`src/rtl/ycbcr2rgb_stream_if.sv`:
```
// ycbcr2rgb_stream_if: pixel-stream bundle for ycbcr2rgb_stream.
// The master drives the YCbCr beats and out_ready; the slave (the converter) drives the RGB side.
interface ycbcr2rgb_stream_if #(
  parameter int LANES = 8,
  parameter int BW = 3
);
  logic in_valid, in_ready, out_valid, out_ready, out_last;
  logic [8*LANES-1:0] in_y, in_cb, in_cr, out_r, out_g, out_b;
  logic [BW-1:0] out_beat;
  modport master(
    output in_valid, in_y, in_cb, in_cr, out_ready,
    input in_ready, out_valid, out_r, out_g, out_b, out_beat, out_last
  );
  modport slave(
    input in_valid, in_y, in_cb, in_cr, out_ready,
    output in_ready, out_valid, out_r, out_g, out_b, out_beat, out_last
  );
endinterface

```
`src/rtl/ycbcr2rgb_stream.sv`:
```
// ycbcr2rgb_stream: 2-stage pipelined JFIF YCbCr->RGB converter with beat framing and backpressure.
// Define YCBCR_SATCNT_EN to add the 16-bit saturating clamp counter port sat_count.
module ycbcr2rgb_stream #(
  parameter int BLK = 8,
  parameter int LANES = 8,
  parameter int FRAC = 8
) (
  input logic clk,
  input logic rst,
  ycbcr2rgb_stream_if.slave s
`ifdef YCBCR_SATCNT_EN
  ,
  output logic [15:0] sat_count
`endif
);
  localparam int BEATS = BLK * BLK / LANES;
  localparam int BW = BEATS > 1 ? $clog2(BEATS) : 1;
  localparam int W = FRAC + 12;
  localparam logic signed [W-1:0] KRC = W'(((64'd1402000 << FRAC) + 64'd500000) / 64'd1000000);
  localparam logic signed [W-1:0] KGB = W'(((64'd344136 << FRAC) + 64'd500000) / 64'd1000000);
  localparam logic signed [W-1:0] KGC = W'(((64'd714136 << FRAC) + 64'd500000) / 64'd1000000);
  localparam logic signed [W-1:0] KBB = W'(((64'd1772000 << FRAC) + 64'd500000) / 64'd1000000);
  localparam logic signed [W-1:0] RND = W'(1) << (FRAC - 1);
  localparam logic signed [W-1:0] C128 = W'(128);
  localparam logic signed [W-1:0] MAX8 = W'(255);
  localparam logic [BW-1:0] LAST = BW'(BEATS - 1);

  function automatic logic signed [W-1:0] ctr(input logic [7:0] c);
    return $signed(W'(c)) - C128;
  endfunction

  function automatic logic [7:0] clip(input logic signed [W-1:0] v);
    logic signed [W-1:0] t;
    t = v >>> FRAC;
    return t[W-1] ? 8'd0 : t > MAX8 ? 8'd255 : t[7:0];
  endfunction

  logic stall, acc;
  logic v1_q, v1_d, v2_q, v2_d;
  logic [BW-1:0] cnt_q, cnt_d, b1_q, b1_d, b2_q, b2_d;
  logic signed [W-1:0] yf_q [LANES], yf_d [LANES], pr_q [LANES], pr_d [LANES];
  logic signed [W-1:0] pgb_q [LANES], pgb_d [LANES], pgc_q [LANES], pgc_d [LANES];
  logic signed [W-1:0] pb_q [LANES], pb_d [LANES];
  logic signed [W-1:0] rs [LANES], gs [LANES], bs [LANES];
  logic [8*LANES-1:0] r_q, r_d, g_q, g_d, bb_q, bb_d;

  // in_ready depends only on the output register and out_ready, never on in_valid
  assign stall = v2_q & ~s.out_ready;
  assign acc = s.in_valid & ~stall;
  assign s.in_ready = ~stall;
  assign s.out_valid = v2_q;
  assign s.out_r = r_q;
  assign s.out_g = g_q;
  assign s.out_b = bb_q;
  assign s.out_beat = b2_q;
  assign s.out_last = v2_q & (b2_q == LAST);

  always_comb begin
    v1_d = acc;
    v2_d = v1_q;
    cnt_d = !acc ? cnt_q : cnt_q == LAST ? '0 : cnt_q + BW'(1);
    b1_d = cnt_q;
    b2_d = b1_q;
    for (int i = 0; i < LANES; i++) begin
      yf_d[i] = W'(s.in_y[8*i +: 8]) << FRAC;
      pr_d[i] = KRC * ctr(s.in_cr[8*i +: 8]);
      pgb_d[i] = KGB * ctr(s.in_cb[8*i +: 8]);
      pgc_d[i] = KGC * ctr(s.in_cr[8*i +: 8]);
      pb_d[i] = KBB * ctr(s.in_cb[8*i +: 8]);
      rs[i] = yf_q[i] + pr_q[i] + RND;
      gs[i] = yf_q[i] - pgb_q[i] - pgc_q[i] + RND;
      bs[i] = yf_q[i] + pb_q[i] + RND;
      r_d[8*i +: 8] = clip(rs[i]);
      g_d[8*i +: 8] = clip(gs[i]);
      bb_d[8*i +: 8] = clip(bs[i]);
    end
  end

  always_ff @(posedge clk or posedge rst)
    if (rst) begin
      v1_q <= 1'b0;
      v2_q <= 1'b0;
      cnt_q <= '0;
      b1_q <= '0;
      b2_q <= '0;
      yf_q <= '{default: '0};
      pr_q <= '{default: '0};
      pgb_q <= '{default: '0};
      pgc_q <= '{default: '0};
      pb_q <= '{default: '0};
      r_q <= '0;
      g_q <= '0;
      bb_q <= '0;
    end else if (!stall) begin
      v1_q <= v1_d;
      v2_q <= v2_d;
      cnt_q <= cnt_d;
      b1_q <= b1_d;
      b2_q <= b2_d;
      yf_q <= yf_d;
      pr_q <= pr_d;
      pgb_q <= pgb_d;
      pgc_q <= pgc_d;
      pb_q <= pb_d;
      r_q <= r_d;
      g_q <= g_d;
      bb_q <= bb_d;
    end

`ifdef YCBCR_SATCNT_EN
  function automatic logic clipped(input logic signed [W-1:0] v);
    logic signed [W-1:0] t;
    t = v >>> FRAC;
    return t[W-1] | (t > MAX8);
  endfunction

  logic [3*LANES-1:0] sat_q, sat_d;
  logic [15:0] sc_q, sc_d;
  logic [16:0] sc_sum;

  // clamp flags ride in S2 next to the pixels they describe
  always_comb begin
    for (int i = 0; i < LANES; i++)
      sat_d[3*i +: 3] = {clipped(rs[i]), clipped(gs[i]), clipped(bs[i])};
    sc_sum = {1'b0, sc_q};
    for (int j = 0; j < 3*LANES; j++)
      sc_sum = sc_sum + 17'(sat_q[j]);
    sc_d = !(v2_q & s.out_ready) ? sc_q : sc_sum[16] ? 16'hFFFF : sc_sum[15:0];
  end

  always_ff @(posedge clk or posedge rst)
    if (rst) begin
      sat_q <= '0;
      sc_q <= '0;
    end else if (!stall) begin
      sat_q <= sat_d;
      sc_q <= sc_d;
    end

  assign sat_count = sc_q;
`endif
endmodule

```
`src/flat_wrapper.sv`:
```
// flat-port wrapper written by rule: the top's interface ports become plain ports
module ycbcr2rgb_stream_flat 
#(
  parameter int BLK = 8,
  parameter int LANES = 8,
  parameter int FRAC = 8
)
  (clk, rst, s_in_valid, s_in_y, s_in_cb, s_in_cr, s_out_ready, s_in_ready, s_out_valid, s_out_r, s_out_g, s_out_b, s_out_beat, s_out_last);
  ycbcr2rgb_stream_if #(.LANES(LANES)) s_i ();
  input logic clk;
  input logic rst;
  input wire logic [$bits(s_i.in_valid)-1:0] s_in_valid;
  input wire logic [$bits(s_i.in_y)-1:0] s_in_y;
  input wire logic [$bits(s_i.in_cb)-1:0] s_in_cb;
  input wire logic [$bits(s_i.in_cr)-1:0] s_in_cr;
  input wire logic [$bits(s_i.out_ready)-1:0] s_out_ready;
  output wire logic [$bits(s_i.in_ready)-1:0] s_in_ready;
  output wire logic [$bits(s_i.out_valid)-1:0] s_out_valid;
  output wire logic [$bits(s_i.out_r)-1:0] s_out_r;
  output wire logic [$bits(s_i.out_g)-1:0] s_out_g;
  output wire logic [$bits(s_i.out_b)-1:0] s_out_b;
  output wire logic [$bits(s_i.out_beat)-1:0] s_out_beat;
  output wire logic [$bits(s_i.out_last)-1:0] s_out_last;
  assign s_i.in_valid = s_in_valid;
  assign s_i.in_y = s_in_y;
  assign s_i.in_cb = s_in_cb;
  assign s_i.in_cr = s_in_cr;
  assign s_i.out_ready = s_out_ready;
  assign s_in_ready = s_i.in_ready;
  assign s_out_valid = s_i.out_valid;
  assign s_out_r = s_i.out_r;
  assign s_out_g = s_i.out_g;
  assign s_out_b = s_i.out_b;
  assign s_out_beat = s_i.out_beat;
  assign s_out_last = s_i.out_last;
  ycbcr2rgb_stream #(.BLK(BLK), .LANES(LANES), .FRAC(FRAC)) u_core (.clk(clk), .rst(rst), .s(s_i));
endmodule
```
`config.mk`:
```
export PLATFORM = ihp-sg13g2
export DESIGN_NAME = ycbcr2rgb_stream_flat
export DESIGN_NICKNAME = d
export VERILOG_FILES = /design/src/rtl/ycbcr2rgb_stream_if.sv /design/src/rtl/ycbcr2rgb_stream.sv /design/src/flat_wrapper.sv
export SDC_FILE = /design/constraint.sdc
export NUM_CORES = 2
export LEC_CHECK = 0
export BUFFER_PORTS_ARGS = -buffer_cell sg13g2_buf_2
export CORE_ASPECT_RATIO = 1.2
export CORE_MARGIN = 30
export CORE_UTILIZATION = 60
export CTS_CLUSTER_SIZE = 7
export DETAILED_ROUTE_END_ITERATION = 10
export PLACE_DENSITY_LB_ADDON = 0.12
export SLEW_MARGIN = 5
export SYNTH_ARGS = -nofsm -noshare
export SYNTH_HDL_FRONTEND = slang
export SYNTH_SLANG_ARGS = --single-unit
```
`constraint.sdc`:
```
create_clock -name clk -period 14.3 [get_ports clk]
set_clock_uncertainty 0.2 [all_clocks]
set_input_delay 2.145 -clock clk [delete_from_list [all_inputs] [get_ports clk]]
set_output_delay 2.145 -clock clk [all_outputs]
set_load 0.01 [all_outputs]
```
`ihp-sg13g2_excerpts/config.mk`:
```
# Excerpt of ihp-sg13g2/config.mk
# The design's config.mk overrides what is set with ?=.
export DONT_USE_CELLS += \
sg13g2_lgcp_1 \
sg13g2_sighold \
sg13g2_slgcp_1 \
sg13g2_dfrbp_2
export IO_PLACER_V ?= Metal2
export IO_PLACER_H ?= Metal3
export MIN_ROUTING_LAYER    ?= Metal2
export MAX_ROUTING_LAYER    ?= Metal5
```
`ihp-sg13g2_excerpts/tech.lef`:
```
# Excerpt of ihp-sg13g2/lef/sg13g2_tech.lef
LAYER Metal1
  TYPE ROUTING ;
  DIRECTION HORIZONTAL ;
  PITCH 0.42 ;
  WIDTH 0.16 ;
END Metal1
LAYER Metal2
  TYPE ROUTING ;
  DIRECTION VERTICAL ;
  PITCH 0.48 ;
  WIDTH 0.20 ;
END Metal2
LAYER Metal3
  TYPE ROUTING ;
  DIRECTION HORIZONTAL ;
  PITCH 0.42 ;
  WIDTH 0.20 ;
END Metal3
LAYER Metal4
  TYPE ROUTING ;
  DIRECTION VERTICAL ;
  PITCH 0.48 ;
  WIDTH 0.20 ;
END Metal4
LAYER Metal5
  TYPE ROUTING ;
  DIRECTION HORIZONTAL ;
  PITCH 0.42 ;
  WIDTH 0.20 ;
END Metal5
# Excerpt of ihp-sg13g2/lef/sg13g2_stdcell.lef
SITE CoreSite
  CLASS CORE ;
  SIZE 0.48 BY 3.78 ;
END CoreSite
```
`ihp-sg13g2_excerpts/setRC.tcl`:
```
# Excerpt of ihp-sg13g2/setRC.tcl
# kohm/um and pF/um, for estimates until the routed wires are extracted.
set_layer_rc -layer Metal2 -resistance 2.53519E-03 -capacitance 1.69121E-04
set_layer_rc -layer Metal3 -resistance 1.54329E-03 -capacitance 1.82832E-04
set_layer_rc -layer Metal4 -resistance 6.31424E-04 -capacitance 1.66454E-04
set_layer_rc -layer Metal5 -resistance 6.84051E-04 -capacitance 8.57431E-05
set_wire_rc -signal -resistance 2.07259E-03 -capacitance 1.73072E-04
set_wire_rc -clock -resistance 2.48603E-03 -capacitance 1.44812E-04
```
`ihp-sg13g2_excerpts/cells.lib`:
```
/* Parts of the Liberty data used for synthesis and timing (excerpt, values as in the source).
   Cells: for some kinds of gate, the type with the most instances after synthesis. It also covers
   part of the worst setup path after layout. Delay tables are given for some arcs of that path, cut
   to the rows and columns near its slews and loads. Everything else is left out. */
/* ihp-sg13g2/lib/sg13g2_stdcell_typ_1p20V_25C.lib */
library (sg13g2_stdcell_typ_1p20V_25C) {
  delay_model : table_lookup;
  capacitive_load_unit (1,pf);
  leakage_power_unit : "1pW";
  time_unit : "1ns";
  voltage_unit : "1V";
  nom_temperature : 25;
  nom_voltage : 1.2;
  operating_conditions (sg13g2_stdcell_typ_1p20V_25C) {
    process : 1;
    temperature : 25;
    voltage : 1.2;
  }
  lu_table_template (TIMING_DELAY_7x7ds1) {
    variable_1 : input_net_transition;
    variable_2 : total_output_net_capacitance;
  }
  cell (sg13g2_buf_1) {
    area : 7.2576;
    cell_leakage_power : 110.317;
    pin (X) {
      direction : "output";
      function : "A";
    }
    pin (A) {
      direction : "input";
      capacitance : 0.00226339;
      rise_capacitance : 0.00229273;
      fall_capacitance : 0.00223405;
    }
  }
  cell (sg13g2_buf_2) {
    area : 9.072;
    pin (X) {
      direction : "output";
      function : "A";
      timing () {
        related_pin : "A";
        timing_sense : positive_unate;
        timing_type : combinational;
        cell_fall (TIMING_DELAY_7x7ds1) {
          index_1 ("0.0186, 0.0966, 0.174");
          index_2 ("0.001, 0.0468");
          values ( \
            "0.0610477, 0.122568", \
            "0.0973287, 0.160149", \
            "0.121182, 0.185907" \
          );
        }
      }
    }
    pin (A) {
      direction : "input";
      capacitance : 0.00261926;
      rise_capacitance : 0.002663;
      fall_capacitance : 0.00257552;
    }
  }
  cell (sg13g2_inv_1) {
    area : 5.4432;
    pin (Y) {
      direction : "output";
      function : "!(A)";
      timing () {
        related_pin : "A";
        timing_sense : negative_unate;
        timing_type : combinational;
        cell_fall (TIMING_DELAY_7x7ds1) {
          index_1 ("0.3294, 0.6408");
          index_2 ("0.001, 0.0234, 0.039");
          values ( \
            "0.0639681, 0.20284, 0.259958", \
            "0.0825663, 0.278092, 0.355484" \
          );
        }
      }
    }
    pin (A) {
      direction : "input";
      capacitance : 0.00286745;
      rise_capacitance : 0.0029192;
      fall_capacitance : 0.00281571;
    }
  }
  cell (sg13g2_nand2_1) {
    area : 7.2576;
    cell_leakage_power : 81.2456;
    pin (Y) {
      direction : "output";
      function : "!(A*B)";
    }
    pin (A) {
      direction : "input";
      capacitance : 0.00288593;
      rise_capacitance : 0.00292764;
      fall_capacitance : 0.00284422;
    }
    pin (B) {
      direction : "input";
      capacitance : 0.00297812;
      rise_capacitance : 0.00309603;
      fall_capacitance : 0.0028602;
    }
  }
  cell (sg13g2_nor2_1) {
    area : 7.2576;
    cell_leakage_power : 82.9235;
    pin (Y) {
      direction : "output";
      function : "!(A+B)";
    }
    pin (A) {
      direction : "input";
      capacitance : 0.00304068;
      rise_capacitance : 0.00301218;
      fall_capacitance : 0.00306918;
    }
    pin (B) {
      direction : "input";
      capacitance : 0.00291906;
      rise_capacitance : 0.00299277;
      fall_capacitance : 0.00284534;
    }
  }
  cell (sg13g2_nor2b_1) {
    area : 9.072;
    pin (Y) {
      direction : "output";
      function : "!(A+!B_N)";
      timing () {
        related_pin : "A";
        timing_sense : negative_unate;
        timing_type : combinational;
        cell_rise (TIMING_DELAY_7x7ds1) {
          index_1 ("0.0186, 0.0966, 0.174");
          index_2 ("0.039, 0.0648");
          values ( \
            "0.258256, 0.406608", \
            "0.293643, 0.442558", \
            "0.328509, 0.477004" \
          );
        }
      }
    }
    pin (A) {
      direction : "input";
      capacitance : 0.00292348;
      rise_capacitance : 0.00299738;
      fall_capacitance : 0.00284958;
    }
    pin (B_N) {
      direction : "input";
      capacitance : 0.00226593;
      rise_capacitance : 0.00229613;
      fall_capacitance : 0.00223574;
    }
  }
  cell (sg13g2_o21ai_1) {
    area : 9.072;
    cell_leakage_power : 126.64;
    pin (Y) {
      direction : "output";
      function : "!((A1+A2)*B1)";
    }
    pin (A1) {
      direction : "input";
      capacitance : 0.00337155;
      rise_capacitance : 0.00346418;
      fall_capacitance : 0.00327892;
    }
    pin (A2) {
      direction : "input";
      capacitance : 0.0033406;
      rise_capacitance : 0.00352754;
      fall_capacitance : 0.00315366;
    }
    pin (B1) {
      direction : "input";
      capacitance : 0.00320963;
      rise_capacitance : 0.00329962;
      fall_capacitance : 0.00311964;
    }
  }
  cell (sg13g2_xnor2_1) {
    area : 14.5152;
    cell_leakage_power : 194.767;
    pin (Y) {
      direction : "output";
      function : "!(A^B)";
    }
    pin (A) {
      direction : "input";
      capacitance : 0.00562179;
      rise_capacitance : 0.00565498;
      fall_capacitance : 0.0055886;
    }
    pin (B) {
      direction : "input";
      capacitance : 0.00508831;
      rise_capacitance : 0.00510961;
      fall_capacitance : 0.00506701;
    }
  }
}
```
### The excerpt's cells in the synthesized netlist

Instances and area
* o21ai_1: count 1374, total area 12464.9 um2
* nor2_1: count 1219, total area 8847.0 um2
* nand2_1: count 1155, total area 8382.5 um2
* buf_1: count 1125, total area 8164.8 um2
* xnor2_1: count 1013, total area 14703.9 um2
* inv_1: count 408, total area 2220.8 um2
* buf_2: count 283, total area 2567.4 um2
* nor2b_1: count 254, total area 2304.3 um2
* types not in the excerpt (30): count 4334, total area 72586.5 um2
* total: count 11165, total area 132242.2 um2

### Worst setup path after layout, arc by arc

Loads are pin plus wire capacitance. Wire resistance can move a delay away from a plain table lookup.

* path type: in2out
* input arrival: 2.1450 ns

Arcs
* buf_2: timing arc A -> X, edge in and out fall -> fall, input wire delay 0.0001 ns, slew at the input 0.0001 ns, output load 0.0042 pF, arc delay 0.0567 ns, output arrival 2.2018 ns
* nor2b_1: timing arc A -> Y, edge in and out fall -> rise, input wire delay 0.0000 ns, slew at the input 0.0195 ns, output load 0.0525 pF, arc delay 0.3343 ns, output arrival 2.5361 ns
* inv_1: timing arc A -> Y, edge in and out rise -> fall, input wire delay 0.0037 ns, slew at the input 0.4388 ns, output load 0.0152 pF, arc delay 0.1709 ns, output arrival 2.7107 ns
* buf_2: timing arc A -> X, edge in and out fall -> fall, input wire delay 0.0004 ns, slew at the input 0.1354 ns, output load 0.0314 pF, arc delay 0.1507 ns, output arrival 2.8617 ns

* arrival: 2.8634 ns
* required time: 11.9550 ns
* path slack: 9.0916 ns

==> qor.csv <==
stage;metric;value;unit
setup_path;worst_setup_path_end_kind;output pin;
worst_hold_path;whs_path_depth;2;
yosys;syn_inst;11165;
detailed_routing;first_pass_iters;5;
setup_path;crit_type;in -> out;
yosys;yosys_warnings;1;
layout;n_antenna_cell;0;
yosys;synth_nets;11361;
detailed_routing;metal2Wirelength;150000;um
floorplanning;ios;394;
global_route;track_usage;0.134;
floorplanning;die_area;281000;um2
timing;tightest_slew;637;ps
detailed_routing;ant_nets;0;
detailed_routing;viasPerCell;6.84;
yosys;synth-seq-cells;635;
clock_network;postCtsResizedCells;0;
yosys;yosysSeqAreaShare;0.235;
worst_hold_path;hp-class;reg -> reg;
outcome;violations;max-fanout violations;
layout;drive_gt1_frac;0.0481;
clock_network;cts_tree;built;
placement;place_inst;11026;
layout;fin_util;0.622;
timing;slew_viol_final;0;
placement;port_buffers;393;
placement;dp_hpwl;246000;um
yosys;syn_avg_cell_area;11.8;um2
layout;layout.cells.non_filler;11140;
setup_path;path_max_fanout;4;
timing;fmax;0.192;GHz
global_route;grt_pass1_vias;70872;
timing;drv_fanout;1;
detailed_routing;metal4_length;22600;um
clock_network;cts_num_sinks;635;
global_route;grt.overflow.total;0;
floorplanning;initial_core_util;0.605;
floorplanning;dieHeight;574;um
power;cellPowerDensity;73.0;nW/um2
detailed_routing;routed_wl;304000;um
clock_network;ctsHoldBuffers;0;
global_route;grt_antenna_before_repair;0;
timing;fin_setup_tns;0;ps
timing;rsz0062_at_grt;no;
setup_path;reg2reg_slack;10650;ps
yosys;ys_types;38;
clock_network;htree_levels;4;
timing;finalCritPeriodShare;0.364;
setup_path;crit_required;11950;ps
setup_path;arrival;2860;ps
setup_path;rr_worst_depth;15;
layout;fin_nets;11332;
clock_network;cts_made_buffers;108;
power;p_total;9.91;mW
floorplanning;tapCellCount;0;
clock_network;clk_latency;370;ps
worst_hold_path;holdPathEnd;u_core.s.out_g[53];
timing;period_needed;5210;ps
outcome;status;complete, but fails checks;
floorplanning;die_width;489;um
placement;routabilityCongestion;0.555;
global_route;grt_max_degree;17;
floorplanning;core;218000;um2
timing;slew_headroom;0.746;
clock_network;cts.path.max_buffers;3;
layout;area_growth;2.72;%
detailed_routing;wire_per_inst;27.2;um
floorplanning;fp-row-count;135;
yosys;syn-cell-area;132000;um2
detailed_routing;first_iter_violations;5888;
clock_network;path_clk_slew;20;ps
detailed_routing;dr_wl_metal3;130000;um
run;maxCapViolations;0;
timing;finalHoldViolCount;0;
detailed_routing;drc;0;
setup_path;timing.rr.start;u_core.yf_q[88];
setup_path;start_kind;input pin;
detailed_routing;num_vias;76158;
worst_hold_path;hold_start;u_core.s.out_g[53];
clock_network;root_buffer;buf_16;
setup_path;regToRegEndpoint;u_core.s.out_g[29];
power;p_leak;5820;nW
global_route;grt_first_pass_wirelength;467000;um
power;ir_worst_vdd;0.00254;V
timing;setup_violations;0;
clock_network;cts_setup_buffers;0;
## metrics by stage
step | hold WS [ps] | area (um2) | setup WS (ps)
3_5_place_dp | 74.8 | 131000 | 8920
4_1_cts | 81.1 | 136000 | 9030
5_1_grt | 90.5 | 136000 | 8980
2_1_floorplan | 60.0 | 132000 | 1100
3_3_place_gp | 72.7 | 131000 | 8990
6_report | 81.7 | 136000 | 9090
## Yosys cell counts, drive strengths merged
| library cell | n | share of area |
|---|---|---|
| a21o | 288 | 0.028 |
| a21oi | 1019 | 0.070 |
| a221oi | 209 | 0.023 |
| a22oi | 345 | 0.028 |
| and2 | 153 | 0.010 |
| and3 | 32 | 0.0031 |
| and4 | 14 | 0.0015 |
| buf | 1490 | 0.091 |
| dfrbpq | 635 | 0.24 |
| inv | 408 | 0.017 |
| mux2 | 212 | 0.029 |
| mux4 | 1 | 0.00029 |
| nand2 | 1158 | 0.064 |
| nand2b | 266 | 0.018 |
| nand3 | 252 | 0.017 |
| nand3b | 32 | 0.0031 |
| nand4 | 58 | 0.0048 |
| nor2 | 1219 | 0.067 |
| nor2b | 254 | 0.017 |
| nor3 | 195 | 0.014 |
| nor4 | 56 | 0.0050 |
| o21ai | 1374 | 0.094 |
| or2 | 120 | 0.0082 |
| or3 | 40 | 0.0038 |
| or4 | 12 | 0.0013 |
| xnor2 | 1013 | 0.11 |
| xor2 | 310 | 0.034 |
## metal layers
layer / up-vias / track usage / part of all wire
Metal5: - / 0 / 0.0015
Metal4: 66 / 0.00803 / 0.074
Metal3: 3506 / 0.204 / 0.43
Metal2: 35021 / 0.335 / 0.49
Metal1: 37565 / - / -
## how the worst max path moves through the flow
stage / startpoint / endpoint / slack [ps]
3_5_place_dp: s_in_cr[37] / u_core.pr_q[74] / 8920
6_report: s_out_ready / s_in_ready / 9090
3_3_place_gp: s_in_cr[37] / u_core.pr_q[74] / 8990
2_1_floorplan: rst / u_core.b1_d[0] / 1100
5_1_grt: s_out_ready / s_in_ready / 8980
4_1_cts: s_out_ready / s_in_ready / 9030
## power breakdown
part	internal (mW)	switching [mW]
Sequential	3.28	0.401
Clock	1.15	0.600
Combinational	1.86	2.62
Total	6.29	3.62
## worst max-delay path: stages
cell	delay, ps
buf_2	60
nor2b_1	330
inv_1	170
buf_2	150
## cell type report
class / count / area [um2]
Multi-Input combinational cell: 8632 / 86900
Fill cell: 12159 / 82600
Sequential cell: 635 / 31100
Timing Repair Buffer: 1351 / 10500
Clock buffer: 113 / 5130
Inverter: 408 / 2220
Clock inverter: 1 / 7.26
## cell families (layout without fill, tap and decap cells)
group	after synthesis	in the layout	synth area share
compound gates	3235	3235	0.244
mux	213	213	0.0294
flops	635	635	0.235
xor+xnor	1323	1323	0.145
simple gates	3861	3861	0.239
buf+inv	1898	1873	0.108
## cell usage in the layout, fill, tap and decap left out, drive strengths merged
cell type	n
a21o	288
a21oi	1019
a221oi	209
a22oi	345
and2	153
and3	32
and4	14
buf	1464
dfrbpq	635
inv	409
mux2	212
mux4	1
nand2	1158
nand2b	266
nand3	252
nand3b	32
nand4	58
nor2	1219
nor2b	254
nor3	195
nor4	56
o21ai	1374
or2	120
or3	40
or4	12
xnor2	1013
xor2	310
## flip-flops by register name, summed over array words and instances, names as in the netlist
name                cells
u_core.s.out_beat       3
u_core.s.out_b         64
u_core.s.out_valid      1
u_core.s.out_g         64
u_core.b1_q             3
u_core.s.out_r         64
u_core.pr_q            88
u_core.pgb_q           81
u_core.b1_d             3
u_core.pgc_q          112
u_core.pb_q            87
u_core.v1_q             1
u_core.yf_q            64
Note: power is estimated with default switching activity, not from simulation.
